$ cat config.mk
export PLATFORM = asap7
export DESIGN_NAME = gray_ptr_sync
export DESIGN_NICKNAME = d
export VERILOG_FILES = /design/src/rtl/gray_pkg.sv /design/src/rtl/sync_chain.sv /design/src/rtl/gray_ptr_sync.sv
export SDC_FILE = /design/constraint.sdc
export NUM_CORES = 1
export LEC_CHECK = 0
export BUFFER_PORTS_ARGS = -buffer_cell BUFx2_ASAP7_75t_R
export CAP_MARGIN = 20
export CELL_PAD_IN_SITES_DETAIL_PLACEMENT = 1
export CELL_PAD_IN_SITES_GLOBAL_PLACEMENT = 2
export CORE_MARGIN = 3
export CORE_UTILIZATION = 35
export CORNER = BC
export DETAILED_ROUTE_END_ITERATION = 8
export HOLD_SLACK_MARGIN = 2.0
export PLACE_DENSITY = 0.89
export SLEW_MARGIN = 15
export SYNTH_ARGS = -nofsm -noshare
export SYNTH_HDL_FRONTEND = slang
export SYNTH_SLANG_ARGS = --single-unit
$ cat constraint.sdc
# times in ps, capacitances in fF
create_clock -name CLK -period 260 [get_ports CLK]
set_input_delay 13 -clock CLK [delete_from_list [all_inputs] [get_ports CLK]]
set_output_delay 13 -clock CLK [all_outputs]
set_load 1 [all_outputs]
$ cat src/rtl/gray_pkg.sv
// gray_pkg -- shared helpers for Gray-coded FIFO pointer handling.
//   bin2gray / gray2bin : conversions on a word of up to GP_MAXW bits.
//                         Zero-extended narrower pointers convert correctly,
//                         because leading zeros stay zeros in both directions.
//   onehot0             : true when at most one bit of the argument is set.
//   ptr_flags_t         : occupancy status bundle used by gray_ptr_sync.
package gray_pkg;

  localparam int GP_MAXW = 32;

  typedef logic [GP_MAXW-1:0] gp_word_t;

  typedef struct packed {
    logic empty;
    logic full;
    logic almost_full;
  } ptr_flags_t;

  function automatic gp_word_t bin2gray(input gp_word_t b);
    return b ^ (b >> 1);
  endfunction

  function automatic gp_word_t gray2bin(input gp_word_t g);
    gp_word_t b;
    b[GP_MAXW-1] = g[GP_MAXW-1];
    for (int i = GP_MAXW - 2; i >= 0; i--) b[i] = b[i+1] ^ g[i];
    return b;
  endfunction

  function automatic logic onehot0(input gp_word_t v);
    return (v & (v - gp_word_t'(1))) == '0;
  endfunction

endpackage

$ cat src/rtl/sync_chain.sv
// sync_chain -- plain multi-flop synchronizer for a Gray-coded bus.
//   CLK : destination clock
//   RST : asynchronous active-high reset, clears every stage
//   d   : asynchronous input, lands directly on the first flop
//   q   : output of the last stage
module sync_chain #(
  parameter int width       = 10,
  parameter int SYNC_STAGES = 2
) (
  input  logic             CLK,
  input  logic             RST,
  input  logic [width-1:0] d,
  output logic [width-1:0] q
);

  logic [SYNC_STAGES-1:0][width-1:0] stg_q, stg_d;

  // Stage 0 takes d with nothing in front of it; later stages shift.
  always_comb begin
    stg_d = {stg_q[SYNC_STAGES-2:0], d};
  end

  always_ff @(posedge CLK or posedge RST) begin
    if (RST) stg_q <= '0;
    else     stg_q <= stg_d;
  end

  assign q = stg_q[SYNC_STAGES-1];

endmodule

$ cat src/rtl/gray_ptr_sync.sv
// gray_ptr_sync -- brings the peer-domain Gray pointer of an async FIFO into
// the local clock domain and derives occupancy and status flags.
//   CLK, RST          : local clock, asynchronous active-high reset
//   remoteGray        : peer Gray pointer (asynchronous to CLK)
//   localBin          : local binary pointer (synchronous to CLK)
//   remoteBin         : synchronized peer pointer, binary, registered
//   remoteBin__RDY    : synchronizer warmed up after reset
//   count             : occupancy seen from this side (mod 2**width)
//   empty/full/almostFull : status flags, live on localBin
//   syncError         : sticky; illegal Gray step or occupancy out of range
//   clearError__ENA/RDY : clears syncError (RDY always 1)
module gray_ptr_sync
  import gray_pkg::*;
#(
  parameter int width       = 10,
  parameter int SYNC_STAGES = 2,
  parameter int WRITE_SIDE  = 1,
  parameter int AF_THRESH   = 2**(width-1) - 2
) (
  input  logic             CLK,
  input  logic             RST,
  input  logic [width-1:0] remoteGray,
  input  logic [width-1:0] localBin,
  output logic [width-1:0] remoteBin,
  output logic             remoteBin__RDY,
  output logic [width-1:0] count,
  output logic             empty,
  output logic             full,
  output logic             almostFull,
  output logic             syncError,
  input  logic             clearError__ENA,
  output logic             clearError__RDY
);

  localparam logic [width-1:0] HALF = {1'b1, {(width-1){1'b0}}};
  localparam logic [width-1:0] AF_T = width'(AF_THRESH);

  logic [width-1:0]     sync_gray;
  logic [width-1:0]     prev_q, prev_d;
  logic [width-1:0]     rbin_q, rbin_d;
  logic [SYNC_STAGES:0] vld_pipe_q, vld_pipe_d;
  logic                 err_q, err_d;
  logic                 rdy;
  logic [width-1:0]     cnt;
  logic                 gray_bad, occ_bad;
  ptr_flags_t           flg;

  sync_chain #(.width(width), .SYNC_STAGES(SYNC_STAGES)) u_sync (
    .CLK (CLK),
    .RST (RST),
    .d   (remoteGray),
    .q   (sync_gray)
  );

  // Warm-up: a 1 walks up the shift register; its top bit is the ready flag,
  // reaching it SYNC_STAGES+1 edges after reset, same as the data latency.
  assign rdy = vld_pipe_q[SYNC_STAGES];

  always_comb begin
    prev_d     = sync_gray;
    rbin_d     = width'(gray2bin(gp_word_t'(sync_gray)));
    vld_pipe_d = {vld_pipe_q[SYNC_STAGES-1:0], 1'b1};

    // Uses the live local pointer so flags never lag the local side.
    if (WRITE_SIDE != 0) cnt = localBin - rbin_q;
    else                 cnt = rbin_q - localBin;

    gray_bad = !onehot0(gp_word_t'(sync_gray ^ prev_q));
    occ_bad  = cnt > HALF;

    // Set dominates clear.
    err_d = (rdy & (gray_bad | occ_bad)) | (err_q & ~clearError__ENA);

    // Until warmed up, block the local side: writer sees full, reader empty.
    flg.empty       = (cnt == '0)  | (~rdy & (WRITE_SIDE == 0));
    flg.full        = (cnt == HALF) | (~rdy & (WRITE_SIDE != 0));
    flg.almost_full = cnt >= AF_T;
  end

  always_ff @(posedge CLK or posedge RST) begin
    if (RST) begin
      prev_q     <= '0;
      rbin_q     <= '0;
      vld_pipe_q <= '0;
      err_q      <= 1'b0;
    end else begin
      prev_q     <= prev_d;
      rbin_q     <= rbin_d;
      vld_pipe_q <= vld_pipe_d;
      err_q      <= err_d;
    end
  end

  assign remoteBin       = rbin_q;
  assign remoteBin__RDY  = rdy;
  assign count           = cnt;
  assign empty           = flg.empty;
  assign full            = flg.full;
  assign almostFull      = flg.almost_full;
  assign syncError       = err_q;
  assign clearError__RDY = 1'b1;

endmodule

# Word-level counts from Yosys, hierarchy flattened
# Cells that the tools add are included.
word_totals:
  reg_bits: 44
  in_bits: 23
  elab_cells: 32
  output_inout_bits: 26
classes:
  eq_ne: 1
  n_lt_le_gt_ge: 2
  bitwise_logic: 18
  reduce_logical: 3
  addsub: 2
op_table:
  columns: ["cell", "n"]
  rows:
  - ["$and 10x32->32", 1]
  - ["$logic_not 32->1", 1]
  - ["$sub 10x1->11 const B", 1]
  - ["$eq 10x10->1 const B", 1]
  - ["$ge 10x9->1 const B", 1]
  - ["$gt 10x10->1 const B", 1]
  - ["$logic_not 10->1", 1]
  - ["$sub 10x10->10", 1]
  - ["$xor 10x10->10", 1]
  - ["$xor 1x1->1", 9]
  - ["$or 1x1->1", 3]
  - ["$and 1x1->1", 2]
  - ["$not 1->1", 2]
  - ["$logic_not 1->1", 1]

# Depth between registers and ports, before layout
# Gate-level depths: netlist (run 1).
logic_depth:
  word_depth: 9
  ltp_mapped: 10

# Modules after synthesis
# From an unflattened synthesis (run 1), not the netlist that was laid out.
unflattened:
  hier_cells: 236
  area_unflattened_um2: 36.610
by_module_without_submodules:
  columns: ["module", "cells_each", "area_per_inst_um2", "seq_area_each_um2", "instances"]
  rows:
  - ["gray_ptr_sync", 194, 27.454, 8.719, 1]
  - ["sync_chain", 42, 9.156, 7.582, 1]

# Worst setup path after synthesis (run 1)
# No wires, ideal clock.
synth_path:
  path_type: "reg2reg"
  from: "reg u_sync.stg_q (netlist bit u_sync.q[8])"
  to: "reg rbin_q[0], in the netlist remoteBin[0]"
  setup_time_ps: 15.4
  path_buffers: 2
  path_stages_with_launch: 10
  period_less_slack_ps: 276.4
  setup_slack_ps: -16.4
  arrival_ps: 261.0
  path_cell_list: "DFFASRHQNx1 > XNOR2x1 > OA211x2 > OR3x1 > OR4x1 > BUFx6f > OA211x2 > OR5x1 > BUFx6f > XNOR2x1"
synth_via:
  elab_chain_cells: 9
synth_lines:
  columns: ["element", "line_no", "rtl"]
  rows:
  - ["start, declared", "sync_chain.sv:16", "logic [SYNC_STAGES-1:0][width-1:0] stg_q, stg_d;"]
  - ["start signal, assigned", "sync_chain.sv:25", "else stg_q <= stg_d;"]
  - ["$xor 1x1->1 (8 in a row)", "gray_pkg.sv:26", "for (int i = GP_MAXW - 2; i >= 0; i--) b[i] = b[i+1] ^ g[i];"]
  - ["named net rbin_d[1]", "gray_ptr_sync.sv:40", "logic [width-1:0] rbin_q, rbin_d;"]
  - ["$xor 1x1->1", "gray_pkg.sv:26", null]
  - ["named net rbin_d[0]", "gray_ptr_sync.sv:40", null]
  - ["end signal, assigned", "gray_ptr_sync.sv:88", "rbin_q <= rbin_d;"]
  - ["end, declared", "gray_ptr_sync.sv:40", null]
# The timed path passes the listed nets, and every way through them passes these cells.

# Worst setup path after layout (run 1)
layout_path:
  from: "reg rbin_q[0], in the netlist remoteBin[0]"
  to: "out empty"
layout_via:
  elab_chain_cells: 2
layout_lines:
  columns: ["element", "line_no", "rtl"]
  rows:
  - ["$sub 10x10->10", "gray_ptr_sync.sv:65", "if (WRITE_SIDE != 0) cnt = localBin - rbin_q;"]
  - ["$logic_not 10->1", "gray_ptr_sync.sv:75", "flg.empty = (cnt == '0) | (~rdy & (WRITE_SIDE == 0));"]
  - ["end, declared", "gray_ptr_sync.sv:27", "output logic empty,"]
# No other way between the ends.

==> flow_metrics.tcl, run 1 <==
set metrics [dict create \
    routed_via_density 5.64 \
    cts_tree "done" \
    clock_skew_ps 4.08 \
    track_usage_pct 3.59 \
    place_inst 392 \
    r2r_slack_ps -8 \
    place_congestion 0.523 \
    p_int_w 0.000501 \
    wl_m3_um 361 \
    grt_pass1_wl_mm 1.22 \
    period_minus_slack_ps 292 \
    hold_viol_final 0 \
    diodes 0 \
    syn2layout_area_growth_pct 34.8 \
    violations "negative setup slack" \
    dp_hpwl_um 578 \
    r2r_start "u_sync.q[9]$_DFF_PP0_" \
    ys_seq_elements 43 \
    portBuffers 47 \
    ys_top_cells_by_area "DFFASRHQNx1, XNOR2x2, INVx1" \
    fmax_ghz 3.43 \
    die_x_um 16.1 \
    dieArea_sq_um 258 \
    synth_cell_types 36 \
    fin_ws_ps -31.9 \
    cp_max_fo 2 \
    first_global_vias 2475 \
    cpMaxStageDelayCell "DFFASRHQNx1" \
    drive_gt1_share_pct 48.8 \
    rsz0062_at_grt "true" \
    synth_flop_cell "DFFASRHQNx1" \
    final_cells 451 \
    power_w 0.000755 \
    syn-cell-area_sq_um 35.4 \
    crit_top_cell "NOR2x1" \
    dr.pass1.iters 2 \
    synth_top_area_share_pct 46.0 \
    end_kind "output pin" \
    place_ws_ps -2.48 \
    worstReg2RegEnd "remoteBin[0]$_DFF_PP0_" \
    whs_ps 4.23 \
    synthArstFlopShare_pct 100 \
    power_leakage_nw 25.0 \
    relSlewSlack_pct 66.9 \
    min_to "u_sync.stg_d[18]$_DFF_PP0_" \
    ys_seq_area_share_pct 46.0 \
    synth.avg_cell_area_sq_um 0.155 \
    power_switching_w 0.000254 \
    routed_wl_um 777 \
    dr.max_layer_used "M5" \
    critPathLaunchType "flip-flop" \
    hold_start "remoteGray[8]" \
    drtIter0Drc 59 \
    r2r_cells 7 \
    vias 2544 \
    rows 36 \
    p_clk_share_pct 18.6 \
    cp_cell_sequence "NOR2x1, FAx1, AO21x1, AO22x1, XOR2x2, OR5x1, OR4x1, OR2x2, NOR2x1, BUFx3" \
    overflow 0 \
    yosys_warnings 1 \
    seq_power_share_pct 32.9 \
    initial_utilization_pct 36.5 \
    m2_length_um 313 \
    p_comb_share_pct 48.6 \
    status "finished with violations" \
    power_density_mw_per_mm2 15800 \
    setup.worst_path.start "remoteBin[0]$_DFF_PP0_" \
    max_stage_delay_ps 50 \
    crit_type "flip-flop to output pin" \
    setup_viol 5 \
    worst_pin_slew_ps 106 \
    cts_sinks 43 \
    post_drt_wl_per_cell_um 1.72 \
    required_ps 247 \
    synthCells 229 \
    clk_pin_slew_ps 29 \
    boundaryPins 49 \
    cts_root_buffer "BUFx2" \
    crit_arrival_ps 279 \
    place_area_sq_um 42.9 \
    cts_buffers 5 \
    nNetsFinal 402 \
    routed-wl-m4_um 82 \
    chipHeight_um 16.1 \
    min_period_over_period_pct 112 \
    drv_slew 0 \
    placeableCoreArea_sq_um 97.1 \
    synth_top_cell_by_area "DFFASRHQNx1" \
    hold_depth 4 \
    cap_violations 0 \
    ir_worst_vdd_uv 4370 \
    p_sw_share_pct 33.7 \
    grt_max_degree 44 \
    min_path_type "input port to flip-flop" \
    finalInstanceArea_sq_um 47.7 \
    drc 0 \
    cts_max_path_buffers 2 \
    antenna_left 0 \
    insertion_delay_ps 41 \
    htree_levels 2 \
]
flip-flops by register name (all words and copies together), names as in the netlist:
signal and cells:
vld_pipe_q 3, prev_q 10, remoteBin 9, u_sync.stg_d 10
u_sync.q 10, syncError 1
synth_stat cells (3+ instances only):
master,count
AO21x1,8
INVx1,39
NOR2x1,7
OR2x2,5
AND2x2,6
XOR2x2,6
OA211x2,9
AO22x1,3
OR4x1,6
AOI211x1,4
MAJx2,3
XNOR2x2,26
AND4x1,13
BUFx2,9
AND5x1,4
BUFx3,4
DFFASRHQNx1,43
OR3x1,5
AND3x1,6
metal layers:
layer	global-route usage [%]	vias to the layer above
M6	0	0
M3	6.89	105
M7	0	-
M2	7.61	1415
M5	0.971	0
M4	2.03	14
M1	-	1010
worst max-delay path by stage:
stage                             end  slack [ps]  cells past startpoint
6_report                        empty         -32                     10
5_1_grt                         empty         -43                     10
4_1_cts                         empty         -33                     10
3_5_place_dp                    empty          -2                     10
3_3_place_gp                    empty          -3                     10
2_1_floorplan  remoteBin[0]$_DFF_PP0_          -8                      9
cells in the final DEF (no fill, tap or decap), types with 5 or more instances in the layout:
cell type | Yosys | layout
AO21x1 | 8 | 8
OA211x2 | 9 | 9
INVx1 | 39 | 38
TIEHIx1 | 1 | 45
OR4x1 | 6 | 6
XOR2x2 | 6 | 6
BUFx2 | 9 | 83
NOR2x1 | 7 | 7
OR3x1 | 5 | 5
AND2x2 | 6 | 5
BUFx3 | 4 | 36
DFFASRHQNx1 | 43 | 43
AND3x1 | 6 | 6
AND4x1 | 13 | 12
OR2x2 | 5 | 5
XNOR2x2 | 26 | 26
power groups by stage:
| stage | Clock [W] | Sequential, W | Combinational [W] |
|---|---|---|---|
| final | 0.000140 | 0.000248 | 0.000367 |
| after global routing | 0.000150 | 0.000250 | 0.000387 |
| after CTS | 0.000143 | 0.000248 | 0.000362 |
| after detailed placement | 0 | 0.000257 | 0.000316 |
| after global placement | 0 | 0.000256 | 0.000313 |
| after floorplan | 0 | 0.000249 | 0.000239 |
metrics by stage:
stage / util (%) / TNS [ps]
final: 49.2 / -102
after global routing: 49.2 / -154
after CTS: 48.7 / -106
after detailed placement: 44.2 / -4.47
after global placement: 44.2 / -3.00
after floorplan: - / -7.91
area by class of cell:
cell class                 count  area (sq um)
fill                         671          49.4
sequential                    43          16.3
multi-input combinational    130          16.1
timing repair buffer         113          8.76
tap                           72          2.10
tie                           45          1.97
inverter                      40          1.81
clock buffer                   7         0.671
clock inverter                 1        0.0875
logic make-up after synthesis:
kind of cell    count (synthesis)  synth area share, %
simple gates                   58                 15.8
buf+inv                        55                 8.73
flops                          43                 46.0
compound gates                 34                 12.2
xor+xnor                       34                 15.5
fa+ha+maj                       4                 1.69
other cells                     1                0.124
timing repair:
item,4_1_cts,5_1_grt
setup endpoints to repair,6,6
hold buffers,33,1
setup buffers,13,4
endpoints found under the hold margin,54,1
gates resized for setup,6,1
pin swaps,16,9
critical path, delay by kind of cell, from the launching register on:
family / cells / cell delay, ps
simple gates: 5 / 94
xor+xnor: 1 / 20
flops: 1 / 50
fa+ha+maj: 1 / 19
buf+inv: 1 / 13
compound gates: 2 / 41
(Power assumes the default switching activity.)
==> run 2: changes to the inputs <==
--- a/config.mk
+++ b/config.mk
@@ -5,16 +5,17 @@
 export SDC_FILE = /design/constraint.sdc
 export NUM_CORES = 1
 export LEC_CHECK = 0
-export BUFFER_PORTS_ARGS = -buffer_cell BUFx2_ASAP7_75t_R
+export ABC_AREA = 1
+export BUFFER_PORTS_ARGS = -buffer_cell BUFx4_ASAP7_75t_R
 export CAP_MARGIN = 20
 export CELL_PAD_IN_SITES_DETAIL_PLACEMENT = 1
 export CELL_PAD_IN_SITES_GLOBAL_PLACEMENT = 2
 export CORE_MARGIN = 3
-export CORE_UTILIZATION = 35
+export CORE_UTILIZATION = 34
 export CORNER = BC
 export DETAILED_ROUTE_END_ITERATION = 8
 export HOLD_SLACK_MARGIN = 2.0
-export PLACE_DENSITY = 0.89
+export PLACE_DENSITY = 0.88
 export SLEW_MARGIN = 15
 export SYNTH_ARGS = -nofsm -noshare
 export SYNTH_HDL_FRONTEND = slang
==> flow_metrics.tcl, run 2 <==
set metrics [dict create \
    n_fill_cell 740 \
    hold_start "clearError__ENA" \
    relSlewSlack_pct 68.9 \
    hold_viol_final 0 \
    cts_max_path_buffers 2 \
    fin_ws_ps -11.0 \
    min_period_over_period_pct 104 \
    drive_gt1_share_pct 42.4 \
    dr.max_layer_used "M5" \
    power_w 0.000677 \
    dieArea_sq_um 275 \
    synth_top_cell_by_area "DFFASRHQNx1" \
    placeableCoreArea_sq_um 108 \
    synth_cell_types 26 \
    fin_util_pct 48.2 \
    grt_max_degree 44 \
    m2_length_um 253 \
    routed_via_density 5.31 \
    die_x_um 16.6 \
    rsz0062_at_grt "true" \
    ys_top_cells_by_area "DFFASRHQNx1, OAI21x1, AOI21x1" \
    track_usage_pct 3.36 \
    cts_sinks 43 \
    antenna_left 0 \
    final_cells 493 \
    min_path_type "input port to flip-flop" \
    hold_depth 5 \
    r2r_cells 10 \
    chipHeight_um 16.6 \
    syn-cell-area_sq_um 38.0 \
    routed-wl-m4_um 62 \
    power_density_mw_per_mm2 13000 \
    ys_seq_area_share_pct 42.9 \
    ys_seq_elements 43 \
    clk_pin_slew_ps 26 \
    boundaryPins 49 \
    clock_skew_ps 2.68 \
    cts_root_buffer "BUFx2" \
    place_congestion 0.517 \
    drv_slew 0 \
    synth_top_area_share_pct 42.9 \
    initial_utilization_pct 35.2 \
    place_inst 431 \
    r2r_slack_ps 10 \
    crit_type "flip-flop to output pin" \
    final_common_cell "INVx1" \
    portBuffers 47 \
    rows 38 \
    ir_worst_vdd_uv 4350 \
    overflow 0 \
    cp_max_fo 4 \
    synthArstFlopShare_pct 100 \
    cap_violations 0 \
    routed_wl_um 760 \
    drtIter0Drc 42 \
    diodes 0 \
    nNetsFinal 442 \
    grt_pass1_wl_mm 1.21 \
    dp_hpwl_um 620 \
    whs_ps 3.92 \
    synthCells 266 \
    wl_m3_um 392 \
    first_global_vias 2632 \
    synth_flop_cell "DFFASRHQNx1" \
    place_ws_ps 5.06 \
    post_drt_wl_per_cell_um 1.54 \
    yosysMostFrequentCell "INVx1" \
    min_to "syncError$_DFF_PP0_" \
    htree_levels 2 \
    syn2layout_area_growth_pct 37.0 \
    end_kind "output pin" \
    cts_tree "done" \
    worstReg2RegEnd "remoteBin[0]$_DFF_PP0_" \
    setup_viol 3 \
    crit_arrival_ps 258 \
    required_ps 247 \
    violations "negative setup slack" \
    insertion_delay_ps 39 \
    drc 0 \
    yosys_warnings 1 \
    power_leakage_nw 27.0 \
    period_minus_slack_ps 271 \
    cts_buffers 5 \
    vias 2620 \
    synth_commonest_cells "INVx1, DFFASRHQNx1, OAI21x1" \
    status "finished with violations" \
    worst_pin_slew_ps 99.5 \
    dr.pass1.iters 4 \
    critPathLaunchType "flip-flop" \
    layout_common_cells "INVx1, TIEHIx1, BUFx4, DFFASRHQNx1, BUFx2" \
    synth.avg_cell_area_sq_um 0.143 \
    r2r_start "u_sync.q[8]$_DFF_PP0_" \
    fmax_ghz 3.69 \
]
## run 2: changes by cell type after synthesis, moves of 9 or more
| cell | delta |
|---|---|
| XNOR2x2 | -15 |
| OAI21x1 | +24 |
| INVx1 | +13 |
| NAND2x1 | +21 |
| AOI21x1 | +24 |
| AND4x1 | -11 |
| OA211x2 | -9 |
## run 2: cell families after synthesis
family	Yosys count	synth area share, %
XOR/XNOR	24	10.1
other	1	0.115
AO/OA/AOI/OAI	63	18.7
AND/OR/NAND/NOR	71	18.7
adder cells (fa/ha/maj)	1	0.537
flip-flops	43	42.9
buffers and inverters	63	8.98
## run 2: routing by layer
metal / global-route usage [%] / vias up
M7: 0 / -
M1: - / 1069
M6: 0 / 0
M3: 7.20 / 70
M2: 5.56 / 1438
M5: 1.84 / 0
M4: 1.73 / 43
## run 2: worst max-delay path: stages, from the launching register on
cell and delay, ps:
DFFASRHQNx1 49, NOR2x1 20, FAx1 32, BUFx3 22
NAND3x2 8, AO21x1 16, NAND2x1 13, AND4x1 26
NAND2x1 8, OAI21x1 10, BUFx4f 13
## run 2: report_power, final
part	total, W	leakage (nW)	switching (W)	internal (W)
Combinational	0.000343	21.6	0.000165	0.000178
Clock	0.000103	0.261	0.0000716	0.0000311
Sequential	0.000232	5.13	0.0000142	0.000217
Total	0.000677	27.0	0.000251	0.000426
## run 2: layout make-up
type | instances | area, sq um | area share (%)
clock buffers | 6 | 0.437 | 0.841
inverters | 57 | 2.65 | 5.10
multi-input cells | 159 | 18.8 | 36.2
flip-flops and latches | 43 | 16.3 | 31.3
well taps | 76 | 2.22 | 4.26
tie cells | 45 | 1.97 | 3.78
repair buffers | 107 | 9.62 | 18.5
## run 2: through the flow
step           instance area [sq um]  setup TNS, ps
6_report                        52.0          -22.7
4_1_cts                         50.7          -31.7
3_5_place_dp                    46.4              0
5_1_grt                         52.0          -59.2
3_3_place_gp                    46.4              0
2_1_floorplan                   39.9              0
## run 2: repair_timing
action,CTS,global route
setup buffers,15,10
endpoints found under the hold margin,11,0
hold buffers,31,0
setup endpoints to repair,4,5
pin swaps,17,24
resized for setup,8,9
## run 2: worst max path at each step
stage	to	startpoint	cells after the start	slack, ps
6_report	almostFull	remoteBin[0]$_DFF_PP0_	10	-11
5_1_grt	almostFull	remoteBin[0]$_DFF_PP0_	10	-23
4_1_cts	almostFull	remoteBin[0]$_DFF_PP0_	10	-14
3_5_place_dp	remoteBin[0]$_DFF_PP0_	u_sync.q[8]$_DFF_PP0_	10	5
3_3_place_gp	remoteBin[0]$_DFF_PP0_	u_sync.q[8]$_DFF_PP0_	10	12
2_1_floorplan	remoteBin[0]$_DFF_PP0_	u_sync.q[9]$_DFF_PP0_	11	23
==> run 3: changes to the inputs <==
--- a/config.mk
+++ b/config.mk
@@ -15,6 +15,7 @@
 export CORNER = BC
 export DETAILED_ROUTE_END_ITERATION = 8
 export HOLD_SLACK_MARGIN = 2.0
+export MAX_ROUTING_LAYER = M5
 export PLACE_DENSITY = 0.88
 export SLEW_MARGIN = 15
 export SYNTH_ARGS = -nofsm -noshare
==> flow_metrics.tcl, run 3 (synthesis gave the netlist of run 2 again) <==
set metrics [dict create \
    required_ps 247 \
    cp_cell_sequence "NOR2x1, FAx1, BUFx3, NAND3x2, AO21x1, NAND2x1, AND4x1, NAND2x1, OAI21x1, BUFx4f" \
    layout_common_cells "INVx1, TIEHIx1, BUFx4, DFFASRHQNx1, BUFx2" \
    cap_violations 0 \
    placeableCoreArea_sq_um 108 \
    path_delay_family "simple AND/OR/NAND/NOR gates" \
    relSlewSlack_pct 70.1 \
    cts_max_path_buffers 2 \
    cts_root_buffer "BUFx2" \
    dp_hpwl_um 615 \
    status "finished with violations" \
    drive_gt1_share_pct 43.0 \
    n_fill_cell 725 \
    overflow 0 \
    rows 38 \
    setup_viol 3 \
    insertion_delay_ps 39 \
    htree_levels 2 \
    critPathLaunchType "flip-flop" \
    crit_top_cell "NAND2x1" \
    hold_depth 5 \
    crit_arrival_ps 257 \
    end_kind "output pin" \
    chipHeight_um 16.6 \
    place_ws_ps 5.93 \
    track_usage_pct 4.38 \
    die_x_um 16.6 \
    path_buf_inv 2 \
    cp_max_fo 4 \
    grt_pass1_wl_mm 1.23 \
    nNetsFinal 444 \
    grt_max_degree 44 \
    power_density_mw_per_mm2 13100 \
    ir_worst_vdd_uv 3880 \
    violations "negative setup slack" \
    r2r_cells 10 \
    diodes 0 \
    multi_input_area_sq_um 18.8 \
    cts_tree "done" \
    syn2layout_area_growth_pct 37.7 \
    dieArea_sq_um 275 \
    regArea_sq_um 16.3 \
    routed_via_density 5.19 \
    clk_pin_slew_ps 25 \
    drc 0 \
    crit_type "flip-flop to output pin" \
    place_congestion 0.566 \
    vias 2569 \
    routed_wl_um 755 \
    drtIter0Drc 47 \
    drv_slew 0 \
    dr.pass1.iters 4 \
    period_minus_slack_ps 270 \
    boundaryPins 49 \
    min_path_type "input port to flip-flop" \
    min_period_over_period_pct 104 \
    max_stage_delay_ps 49 \
    worst_pin_slew_ps 95.6 \
    portBuffers 47 \
    whs_ps 3.39 \
    crit_cells 10 \
    cts_sinks 43 \
    fmax_ghz 3.71 \
    first_global_vias 2672 \
    initial_utilization_pct 35.2 \
    antenna_left 0 \
    post_drt_wl_per_cell_um 1.53 \
    power_leakage_nw 27.3 \
    clock_skew_ps 3.18 \
    cpMaxStageDelayCell "DFFASRHQNx1" \
    cts_buffers 5 \
    final_common_cell "INVx1" \
    rsz0062_at_grt "true" \
    fin_ws_ps -9.91 \
    hold_viol_final 0 \
]
## run 3: changes by cell type in the layout (fill, tap and decap cells not counted)
cell and change:
NOR2x1 +1, BUFx4 -1, BUFx6f +1, BUFx4f +1, AO21x1 -1, NOR2x2 -1
INVx2 -1, NAND2x2 +1, AO21x2 +1, BUFx3 +1, NAND2x1 -1, INVx3 +1
## run 3: final cells by class
| cell class | instances | share of cell area, % |
|---|---|---|
| multi-input cells | 159 | 36.0 |
| flip-flops and latches | 43 | 31.2 |
| repair buffers | 109 | 18.9 |
| inverters | 57 | 5.10 |
| well taps | 76 | 4.24 |
| tie cells | 45 | 3.76 |
| clock buffers | 6 | 0.836 |
## run 3: power breakdown
group / internal [W] / total [W] / switching [W] / leakage, nW
sequential: 0.000217 / 0.000232 / 0.0000142 / 5.13
combinational: 0.000184 / 0.000352 / 0.000167 / 21.9
clock: 0.0000310 / 0.000102 / 0.0000711 / 0.261
## run 3: path summary, 6_finish.rpt
path	start	to	slack (ps)
worst max-delay path	remoteBin[0]$_DFF_PP0_	almostFull	-10
worst min-delay path	clearError__ENA	syncError$_DFF_PP0_	3
worst max register to register	u_sync.q[8]$_DFF_PP0_	remoteBin[0]$_DFF_PP0_	10
worst min register to register	u_sync.stg_d[15]$_DFF_PP0_	u_sync.q[5]$_DFF_PP0_	30
max in group asynchronous	RST	u_sync.q[8]$_DFF_PP0_	230
min in group asynchronous	RST	u_sync.stg_d[11]$_DFF_PP0_	5
## run 3: worst min-delay path, cell delays in order
cell and delay, ps:
BUFx2 10, BUFx4 16, NOR2x1 6, AOI21x1 6, OAI21x1 5
## run 3: layer usage
metal	track usage, %	wire (um)	vias to the layer above
M4	1.61	57	37
M5	1.50	43	0
M3	7.41	402	74
M2	5.82	251	1385
M6	-	0	0
M1	-	-	1073
M7	-	0	-
## run 3: per-stage QoR
stage	utilization [%]	power (W)	cells	cell area, sq um	TNS (ps)
2_1_floorplan	-	0.000451	310	39.9	0
3_3_place_gp	43.0	0.000530	431	46.4	0
3_5_place_dp	43.0	0.000533	431	46.4	0
4_1_cts	47.2	0.000675	486	51.0	-28.5
5_1_grt	48.4	0.000717	495	52.3	-60.3
6_report	48.4	0.000685	495	52.3	-25.0
## run 3: repair_timing
action / CTS / global route
hold buffers: 31 / 0
resized for setup: 11 / 9
hold endpoints to repair: 11 / 0
pin swaps: 22 / 28
setup endpoints to repair: 4 / 5
setup buffers: 18 / 9
